## src/rtl/time_set_controller.sv

```systemverilog
//==============================================================================
// Module      : time_set_controller
// Description : Button-driven hour/min/sec editor with field blink and a
//               one-cycle commit pulse. Optional macro TIMEOUT_EXIT_EN adds
//               an idle auto-exit back to RUN.
// Revision    : 1.0 - initial release
//==============================================================================
`default_nettype none

module time_set_controller #(
    parameter int BLINK_DIV   = 25_000_000,
    parameter int TIMEOUT_CYC = 1_000_000_000
) (
    input  logic       clk,
    input  logic       reset,
    input  logic       btn_mode,
    input  logic       btn_up,
    input  logic       btn_down,
    input  logic [4:0] cur_hour,
    input  logic [5:0] cur_min,
    input  logic [5:0] cur_sec,
    output logic [4:0] set_hour,
    output logic [5:0] set_min,
    output logic [5:0] set_sec,
    output logic       load,
    output logic       editing,
    output logic [1:0] edit_field,
    output logic       field_vis
);

    localparam int c_BLINK_W = (BLINK_DIV > 1) ? $clog2(BLINK_DIV) : 1;
    localparam logic [c_BLINK_W-1:0] c_BLINK_LAST = c_BLINK_W'(BLINK_DIV - 1);

    // State code doubles as the edit_field value.
    typedef enum logic [1:0] {
        S_RUN      = 2'd0,
        S_SET_HOUR = 2'd1,
        S_SET_MIN  = 2'd2,
        S_SET_SEC  = 2'd3
    } state_t;

    state_t                 r_state;
    logic [4:0]             r_set_hour;
    logic [5:0]             r_set_min;
    logic [5:0]             r_set_sec;
    logic                   r_load;
    logic                   r_editing;
    logic                   r_vis;
    logic [c_BLINK_W-1:0]   r_blink;

    logic                   w_step;
    logic                   w_timeout;
    logic [4:0]             w_hour_step;
    logic [5:0]             w_min_step;
    logic [5:0]             w_sec_step;

    // A step applies only with exactly one of up/down and no mode.
    assign w_step = (btn_up ^ btn_down) & ~btn_mode;

    assign w_hour_step = btn_up ? ((r_set_hour == 5'd23) ? 5'd0  : r_set_hour + 5'd1)
                                : ((r_set_hour == 5'd0)  ? 5'd23 : r_set_hour - 5'd1);
    assign w_min_step  = btn_up ? ((r_set_min == 6'd59)  ? 6'd0  : r_set_min + 6'd1)
                                : ((r_set_min == 6'd0)   ? 6'd59 : r_set_min - 6'd1);
    assign w_sec_step  = btn_up ? ((r_set_sec == 6'd59)  ? 6'd0  : r_set_sec + 6'd1)
                                : ((r_set_sec == 6'd0)   ? 6'd59 : r_set_sec - 6'd1);

`ifdef TIMEOUT_EXIT_EN
    localparam int c_IDLE_W = (TIMEOUT_CYC > 1) ? $clog2(TIMEOUT_CYC) : 1;
    localparam logic [c_IDLE_W-1:0] c_IDLE_LAST = c_IDLE_W'(TIMEOUT_CYC - 1);

    logic                   w_any;
    logic [c_IDLE_W-1:0]    r_idle;

    assign w_any     = btn_mode | btn_up | btn_down;
    assign w_timeout = (r_state != S_RUN) && !w_any && (r_idle == c_IDLE_LAST);

    always_ff @(posedge clk) begin
        if (reset || r_state == S_RUN || w_any || w_timeout) begin
            r_idle <= '0;
        end else begin
            r_idle <= r_idle + 1'b1;
        end
    end
`else
    assign w_timeout = 1'b0;
`endif

    always_ff @(posedge clk) begin
        if (reset) begin
            r_state    <= S_RUN;
            r_set_hour <= '0;
            r_set_min  <= '0;
            r_set_sec  <= '0;
            r_load     <= 1'b0;
            r_editing  <= 1'b0;
            r_vis      <= 1'b1;
            r_blink    <= '0;
        end else begin
            r_load <= 1'b0;
            if (r_state == S_RUN) begin
                r_vis   <= 1'b1;
                r_blink <= '0;
                if (btn_mode) begin
                    r_set_hour <= cur_hour;
                    r_set_min  <= cur_min;
                    r_set_sec  <= cur_sec;
                    r_state    <= S_SET_HOUR;
                    r_editing  <= 1'b1;
                end
            end else if (btn_mode) begin
                r_vis   <= 1'b1;
                r_blink <= '0;
                case (r_state)
                    S_SET_HOUR: r_state <= S_SET_MIN;
                    S_SET_MIN:  r_state <= S_SET_SEC;
                    default: begin
                        r_state   <= S_RUN;
                        r_editing <= 1'b0;
                        r_load    <= 1'b1;
                    end
                endcase
            end else if (w_timeout) begin
                r_state   <= S_RUN;
                r_editing <= 1'b0;
                r_vis     <= 1'b1;
                r_blink   <= '0;
            end else if (w_step) begin
                r_vis   <= 1'b1;
                r_blink <= '0;
                case (r_state)
                    S_SET_HOUR: r_set_hour <= w_hour_step;
                    S_SET_MIN:  r_set_min  <= w_min_step;
                    default:    r_set_sec  <= w_sec_step;
                endcase
            end else if (r_blink == c_BLINK_LAST) begin
                r_blink <= '0;
                r_vis   <= ~r_vis;
            end else begin
                r_blink <= r_blink + 1'b1;
            end
        end
    end

    assign set_hour   = r_set_hour;
    assign set_min    = r_set_min;
    assign set_sec    = r_set_sec;
    assign load       = r_load;
    assign editing    = r_editing;
    assign edit_field = r_state;
    assign field_vis  = r_vis;

endmodule

`default_nettype wire
```

## config.mk

```make
export PLATFORM = asap7
export DESIGN_NAME = time_set_controller
export DESIGN_NICKNAME = d
export VERILOG_FILES = /design/src/rtl/time_set_controller.sv
export SDC_FILE = /design/constraint.sdc
export NUM_CORES = 1
export LEC_CHECK = 0
export BUFFER_PORTS_ARGS = -buffer_cell BUFx2_ASAP7_75t_R
export CORE_MARGIN = 0.5
export CORE_UTILIZATION = 39
export CORNER = BC
export DETAILED_ROUTE_END_ITERATION = 10
export PLACE_DENSITY = 0.58
export SLEW_MARGIN = 20
export SYNTH_ARGS = -nofsm -noshare
export SYNTH_HDL_FRONTEND = slang
export SYNTH_SLANG_ARGS = --single-unit
```

## constraint.sdc

```tcl
# times in ps, capacitances in fF
create_clock -name clk -period 510 [get_ports clk]
set_input_delay 25.5 -clock clk [delete_from_list [all_inputs] [get_ports clk]]
set_output_delay 25.5 -clock clk [all_outputs]
set_load 1 [all_outputs]
```

==> results.cfg, run 1 <==
[setup_path]
path_max_fanout = 21
cpLargestDelayFamily = simple AND/OR/NAND/NOR gates
startpoint = edit_field[1]
cpMaxStageDelayCell = DFFHQNx1
worstReg2RegStart = edit_field[1]
cp_num_buf_inv = 1
path_class = reg2reg
cp-end-kind = flop
start_kind = flop
crit_required_ps = 544
cpPeakStageDelay_ps = 62
worst-path-stages = 5
worst_ep_arrival_time_ps = 276
rr_worst_depth = 5
cpMostUsedCell = AND2x2
crit_chain = AND2x2, OR4x1, INVx1, AND2x2, AND3x2

[final_layout]
diodes = 0
num-fill-cells = 572
multi_input_area_um2 = 25.4
fin_util = 0.438
drive_above_1_share = 0.400
regArea_um2 = 13.7
area_growth_pct = 9.71
final_cell_area_um2 = 46.6
instances_no_fill = 446
nets = 391

[synth]
synth_area_um2 = 42.5
synth_flop_cell = DFFHQNx1
synth_nets = 364
ys_ff_latch = 47
seq_area_frac_synth = 0.323
netlist_top_cells_count = DFFHQNx1 (47), INVx1 (30), AND3x1 (25)
ys_warn_count = 1
netlist_instances = 342
synth_top_area_share = 0.323
synth.distinct_cells = 33
yosys-top-cells-area = DFFHQNx1 (32%), OA21x2 (5.8%), AND3x1 (5.1%)
synth.most_common_cell = DFFHQNx1
ys_async_sr_fraction = 0
synth_top_area_cell = DFFHQNx1
syn_avg_cell_area_um2 = 0.124

[flow_run]
cap_violations = 0

[grt]
overflow = 0
grt_use_total = 0.0740
grt_pass1_vias = 2860
grt_pass1_wl_mm = 1.31
grt_max_degree = 23

[place]
hpwl_um = 563
dpl_cell_area_um2 = 45.7
place_ws_ps = 270
numPortBuffers = 43
dp.cells = 435
gp_congestion = 0.515

[min_path]
min_path_type = in2reg
hold_path_depth = 2
min_from = reset

[drt]
drt_iter0_markers = 117
wl_um = 791
routed-via-count = 3149
routedWlPerCell_um = 1.77
ant_nets = 0
drtPass1Iterations = 4
remaining_drc_errors = 0
vias_per_cell = 7.06

[die]
coreArea_um2 = 106
die-area_um2 = 131
io_pins = 44
rows = 38
die_h_um = 11.4
fp.dieW_um = 11.4
start_util = 0.399

[timing]
report.final.slew_viol_count = 0
relSlewSlack = 0.619
final-hold-violation-count = 0
grt_setup_unrepaired = no
finClkSkew_ps = 4.45
tns_ps = 0
tightest_slew_ps = 122
fmax_mhz = 4140
layout_min_cycle_time_ps = 242
setup_ws_ps = 268
hold_slack_ps = 1.76
finalSetupViolCount = 0
fin_crit_sh = 0.474

[power]
leakagePower_nw = 29.0
power_mw = 0.314
pwr_density_cell_mw_per_mm2 = 6750
clkPwrFrac = 0.221
worst_ir_drop_vdd_v = 0.00165
pwr-share-seq = 0.507
p_int_mw = 0.213
swShare = 0.322
combPwrFrac = 0.272
p_switching_mw = 0.101

[cts]
ctsHoldBuffers = 3
cts_tree = done
cts_buffers = 5
cts_max_level = 2
cts_max_path_buffers = 2
ctsResizeCount = 0
clock_latency_ps = 43
cts.sinks = 47
cts.clk_slew.worst_paths_ps = 34
cts_root_buffer = BUFx2
postCtsSetupBuffers = 0

[run_status]
status = complete, no violations
## cells in the final DEF (no fill, tap or decap)
cell / instances
AND5x1: 3
AOI221x1: 3
INVx5: 2
AND2x2: 11
OR2x4: 2
AO32x1: 5
OR4x2: 4
AND3x2: 11
NAND3x1: 3
AND4x1: 7
NAND2x1: 21
NOR2x1: 5
AO33x2: 1
XNOR2x2: 11
AOI22x1: 2
DFFHQNx1: 47
OR4x1: 12
OR3x2: 1
OA211x2: 15
OR2x2: 3
INVx1: 30
OR5x1: 4
AND3x1: 25
OA21x2: 24
AO21x1: 14
OR5x2: 1
OR3x4: 4
OR3x1: 24
BUFx2: 52
AOI21x1: 6
OAI21x1: 11
XOR2x2: 6
## routing by layer
layer  wire length, um  global-route usage  up-vias
M7                   0                   0        -
M3                 351               0.129      147
M6                   0                   0        0
M4                  57              0.0211       23
M1                   -                   -     1278
M5                  20              0.0180        0
M2                 361               0.196     1701
## logic make-up after synthesis
kind of cell | after synthesis | share of synthesized area
AO/OA/AOI/OAI | 81 | 0.213
flip-flops | 47 | 0.323
buffers and inverters | 56 | 0.0800
AND/OR/NAND/NOR | 141 | 0.320
XOR/XNOR | 17 | 0.0642
## worst register-to-register path: stages (launching register included)
cell and delay (ps):
DFFHQNx1 62, AND2x2 47, OR4x1 35, INVx1 18
AND2x2 40, AND3x2 32
## area by class of cell
type | instances | area share
sequential | 47 | 0.294
clock buffer | 6 | 0.00939
timing repair buffer | 46 | 0.0720
inverter | 30 | 0.0282
multi-input combinational | 239 | 0.544
tap | 76 | 0.0476
clock inverter | 2 | 0.00438
## flip-flops by register name, indices dropped and copies added, names as in the netlist
name        flops
edit_field      2
editing         1
field_vis       1
load            1
r_blink        25
set_hour        5
set_min         6
set_sec         6
## worst paths after layout
kind / to / slack (ps)
worst max register to register: r_blink[21] / 268
worst min-delay path: set_hour[3] / 2
worst max-delay path: r_blink[21] / 268
worst min register to register: r_blink[22] / 46
## power groups by stage
stage / combinational, mW / sequential, mW / clock (mW)
2_1_floorplan: 0.0813 / 0.156 / 0
3_3_place_gp: 0.0849 / 0.165 / 0
3_5_place_dp: 0.0851 / 0.165 / 0
4_1_cts: 0.0859 / 0.159 / 0.0713
5_1_grt: 0.0896 / 0.160 / 0.0744
6_report: 0.0856 / 0.159 / 0.0695
(Power assumes the default switching activity.)
==> inputs of run 2 (changes only) <==
--- a/config.mk
+++ b/config.mk
@@ -10,7 +10,7 @@
 export CORE_UTILIZATION = 39
 export CORNER = BC
 export DETAILED_ROUTE_END_ITERATION = 10
-export PLACE_DENSITY = 0.58
+export PLACE_DENSITY = 0.61
 export SLEW_MARGIN = 20
 export SYNTH_ARGS = -nofsm -noshare
 export SYNTH_HDL_FRONTEND = slang
==> constraint.sdc (replaced) <==
# times in ps, capacitances in fF
create_clock -name clk -period 220 [get_ports clk]
set_input_delay 11 -clock clk [delete_from_list [all_inputs] [get_ports clk]]
set_output_delay 11 -clock clk [all_outputs]
set_load 1 [all_outputs]
==> results.cfg, run 2 (same netlist as run 1, synthesis figures left out) <==
[run_status]
status = complete, no violations

[die]
rows = 38
die-area_um2 = 131
start_util = 0.399
io_pins = 44
coreArea_um2 = 106
fp.dieW_um = 11.4
die_h_um = 11.4

[cts]
cts_root_buffer = BUFx2
cts_max_path_buffers = 2
cts.sinks = 47
ctsResizeCount = 0
cts_max_level = 2
postCtsSetupBuffers = 0
cts_buffers = 5
cts.clk_slew.worst_paths_ps = 38
clock_latency_ps = 45
cts_tree = done

[power]
worst_ir_drop_vdd_v = 0.00438
pwr_density_cell_mw_per_mm2 = 15900
leakagePower_nw = 34.0

[timing]
fin_crit_sh = 0.979
finalSetupViolCount = 0
tns_ps = 0
layout_min_cycle_time_ps = 215
grt_setup_unrepaired = no
final-hold-violation-count = 0
report.final.slew_viol_count = 0
finClkSkew_ps = 4.67
fmax_mhz = 4640
relSlewSlack = 0.745
tightest_slew_ps = 81.5

[drt]
routedWlPerCell_um = 1.66
remaining_drc_errors = 0
wl_m4_um = 57
drt_iter0_markers = 72
routed-via-count = 3400
drtPass1Iterations = 4
wl_m3_um = 380
ant_nets = 0
vias_per_cell = 6.84
wl_m2_um = 367
wl_um = 826

[min_path]
min_from = cur_min[3]
hold_path_depth = 4
min_to = set_min[3]
min_path_type = in2reg

[place]
gp_congestion = 0.535
dp.cells = 459
numPortBuffers = 43
hpwl_um = 597

[grt]
grt_max_degree = 22
grt_pass1_vias = 3059
overflow = 0
grt_use_total = 0.0768
grt_pass1_wl_mm = 1.35

[final_layout]
drive_above_1_share = 0.470
nets = 442
diodes = 0
final_cell_mix = BUFx2 (77), DFFHQNx1 (47), INVx1 (30)
largest_register = r_blink
largest_reg_flops = 25
mostFrequentLayoutCell = BUFx2
area_growth_pct = 20.8
instances_no_fill = 497

[setup_path]
reg2reg_to = r_blink[15]
worstReg2RegStart = r_blink[4]
rrSetupSlack_ps = 5
rr_worst_depth = 5
path_max_fanout = 5
path_class = reg2reg
cp-end-kind = flop
crit_required_ps = 256
start_kind = flop
worst_ep_arrival_time_ps = 252

[flow_run]
cap_violations = 0
run 2: cell type report:
cell class | count | area, um^2
clock buffer | 6 | 0.802
clock inverter | 2 | 0.467
fill | 566 | 55.1
inverter | 30 | 1.31
multi-input combinational | 240 | 25.5
sequential | 47 | 13.7
tap | 76 | 2.22
timing repair buffer | 96 | 7.35
run 2: how the worst max path moves through the flow:
stage / start / to / cells past startpoint
floorplan: r_blink[0] / r_blink[21] / 6
global placement: r_blink[4] / r_blink[15] / 5
detailed placement: r_blink[4] / r_blink[15] / 5
CTS: r_blink[4] / r_blink[15] / 5
global route: r_blink[4] / r_blink[15] / 5
finish: r_blink[4] / r_blink[15] / 5
run 2: per-stage QoR:
| step | worst slack [ps] | total power, mW | hold WS, ps | cell area, um^2 | util |
|---|---|---|---|---|---|
| after global placement | 3.23 | 0.585 | 32.2 | 47.8 | 0.450 |
| after detailed placement | 2.67 | 0.586 | 32.4 | 47.8 | 0.450 |
| after CTS | 4.41 | 0.820 | 0.595 | 51.2 | 0.482 |
| after floorplan | -3.06 | 0.550 | 18.6 | 42.5 | - |
| final | 4.63 | 0.819 | 2.83 | 51.3 | 0.482 |
| after global routing | 0.0408 | 0.840 | 0.698 | 51.3 | 0.482 |
run 2: layer usage:
metal	global-route usage	up-vias	share of wire
M2	0.193	1815	0.44
M4	0.0193	31	0.069
M1	-	1383	-
M6	0	0	0
M5	0.0202	0	0.024
M3	0.143	171	0.46
M7	0	-	0
run 2: worst max-delay path, cell delays in order, from the launching register on:
cell,delay (ps)
DFFHQNx1,43
OR5x2,46
OR4x2,39
OR4x2,38
XOR2x2,26
AND2x2,14
run 2: report_power, final:
part | switching, mW | leakage [nW] | internal (mW) | total [mW]
Clock | 0.129 | 0.888 | 0.103 | 0.233
Combinational | 0.100 | 25.5 | 0.122 | 0.222
Sequential | 0.0230 | 7.65 | 0.341 | 0.364
Total | 0.252 | 34.0 | 0.566 | 0.819
run 2: what timing repair did:
| item | in CTS | in global routing |
|---|---|---|
| hold buffers | 28 | 1 |
| hold endpoints to repair | 16 | 1 |
| setup endpoints to repair | 1 | 0 |
==> inputs of run 3 (changes only) <==
--- a/config.mk
+++ b/config.mk
@@ -6,11 +6,13 @@
 export NUM_CORES = 1
 export LEC_CHECK = 0
 export BUFFER_PORTS_ARGS = -buffer_cell BUFx2_ASAP7_75t_R
+export CELL_PAD_IN_SITES_DETAIL_PLACEMENT = 0
+export CELL_PAD_IN_SITES_GLOBAL_PLACEMENT = 2
 export CORE_MARGIN = 0.5
-export CORE_UTILIZATION = 39
+export CORE_UTILIZATION = 34
 export CORNER = BC
 export DETAILED_ROUTE_END_ITERATION = 10
-export PLACE_DENSITY = 0.61
+export PLACE_DENSITY = 0.77
 export SLEW_MARGIN = 20
 export SYNTH_ARGS = -nofsm -noshare
 export SYNTH_HDL_FRONTEND = slang
==> results.cfg, run 3 (same netlist as run 1, synthesis figures left out) <==
[setup_path]
crit_required_ps = 258
worstReg2RegStart = r_blink[3]
startpoint = r_blink[3]
cp-end-kind = flop
cp_num_buf_inv = 0
cpLargestDelayFamily = simple AND/OR/NAND/NOR gates
cpMaxStageDelayCell = OR5x2
path_class = reg2reg
worst_ep_arrival_time_ps = 252
cpPeakStageDelay_ps = 50
crit_chain = OR5x2, OR4x2, OR4x2, XNOR2x2, AND2x2
start_kind = flop
cpMostUsedCell = OR4x2
path_max_fanout = 7

[final_layout]
drive_above_1_share = 0.469
final_cell_mix = BUFx2 (70), DFFHQNx1 (47), INVx1 (30)
regArea_um2 = 13.7
num-fill-cells = 652
mostFrequentLayoutCell = BUFx2
diodes = 0
largest_reg_flops = 25
largest_register = r_blink
nets = 441
multi_input_area_um2 = 25.5
fin_util = 0.417
area_growth_pct = 21.0

[cts]
postCtsSetupBuffers = 0
cts.clk_slew.worst_paths_ps = 23
cts_buffers = 5
clock_latency_ps = 46
cts_root_buffer = BUFx4
cts_max_level = 2
cts.sinks = 47
cts_tree = done
cts_max_path_buffers = 2
ctsResizeCount = 0

[die]
fp.dieW_um = 12.2
die_h_um = 12.2
rows = 41
start_util = 0.345
io_pins = 44
die-area_um2 = 148
coreArea_um2 = 123

[timing]
tns_ps = 0
fmax_mhz = 4680
grt_setup_unrepaired = no
tightest_slew_ps = 78.6
relSlewSlack = 0.754
layout_min_cycle_time_ps = 214
final-hold-violation-count = 0
hold_slack_ps = 0.519
finClkSkew_ps = 3.80
fin_crit_sh = 0.972
setup_ws_ps = 6.24
finalSetupViolCount = 0
report.final.slew_viol_count = 0

[drt]
wl_m4_um = 44
ant_nets = 0
wl_m3_um = 413
wl_um = 872
remaining_drc_errors = 0
routed-via-count = 3359
drt_iter0_markers = 84
routedWlPerCell_um = 1.74
drtPass1Iterations = 4
vias_per_cell = 6.69
wl_m2_um = 388

[grt]
grt_pass1_vias = 3035
overflow = 0
grt_pass1_wl_mm = 1.38
grt_max_degree = 22
grt_use_total = 0.0718

[power]
pwr_density_cell_mw_per_mm2 = 16200
power_mw = 0.832
worst_ir_drop_vdd_v = 0.00689
leakagePower_nw = 34.3

[place]
numPortBuffers = 43
place_ws_ps = -0.510
hpwl_um = 620
gp_congestion = 0.523

[min_path]
min_path_type = in2reg
min_from = cur_sec[0]

[flow_run]
cap_violations = 0

[run_status]
status = complete, no violations
## run 3: layout make-up
class                           count  area share
Clock buffer                        7      0.0199
Clock inverter                      1     0.00227
Inverter                           30      0.0255
Multi-Input combinational cell    240       0.496
Sequential cell                    47       0.267
Tap cell                           82      0.0465
Timing Repair Buffer               95       0.143
## run 3: per-stage QoR
stage                     instance area, um^2  instances
after CTS                                51.3        501
after floorplan                          42.5        342
after global placement                   48.2        467
after detailed placement                 48.2        467
after global routing                     51.4        502
final                                    51.4        502
## run 3: power by group
group | total [mW] | switching (mW) | internal [mW]
Sequential | 0.360 | 0.0206 | 0.340
Clock | 0.243 | 0.118 | 0.125
Combinational | 0.229 | 0.104 | 0.125
## run 3: worst reg2reg max path, delay by kind of cell, from the launching register on
kind	cells	stage delay, ps
XOR/XNOR	1	23
AND/OR/NAND/NOR	4	143
flip-flops	1	41
## run 3: repair_timing
| action | in CTS | in global routing |
|---|---|---|
| hold buffers | 26 | 0 |
| endpoints found under the hold margin | 15 | 0 |
| setup endpoints to repair | 0 | 2 |
## run 3: metal layers
layer / vias to the layer above / track usage / part of all wire
M2: 1805 / 0.171 / 0.44
M4: 36 / 0.0193 / 0.050
M7: - / 0 / 0
M5: 2 / 0.0222 / 0.029
M6: 0 / 0 / 0
M3: 135 / 0.138 / 0.47
M1: 1381 / - / -
## run 3: worst paths after layout
check / to / slack (ps) / cells past startpoint
hold reg to reg: r_blink[22] / 46 / 2
hold / removal: set_sec[0] / 0.5 / 4
setup reg to reg: r_blink[23] / 6 / 5
setup / recovery: r_blink[23] / 6 / 5
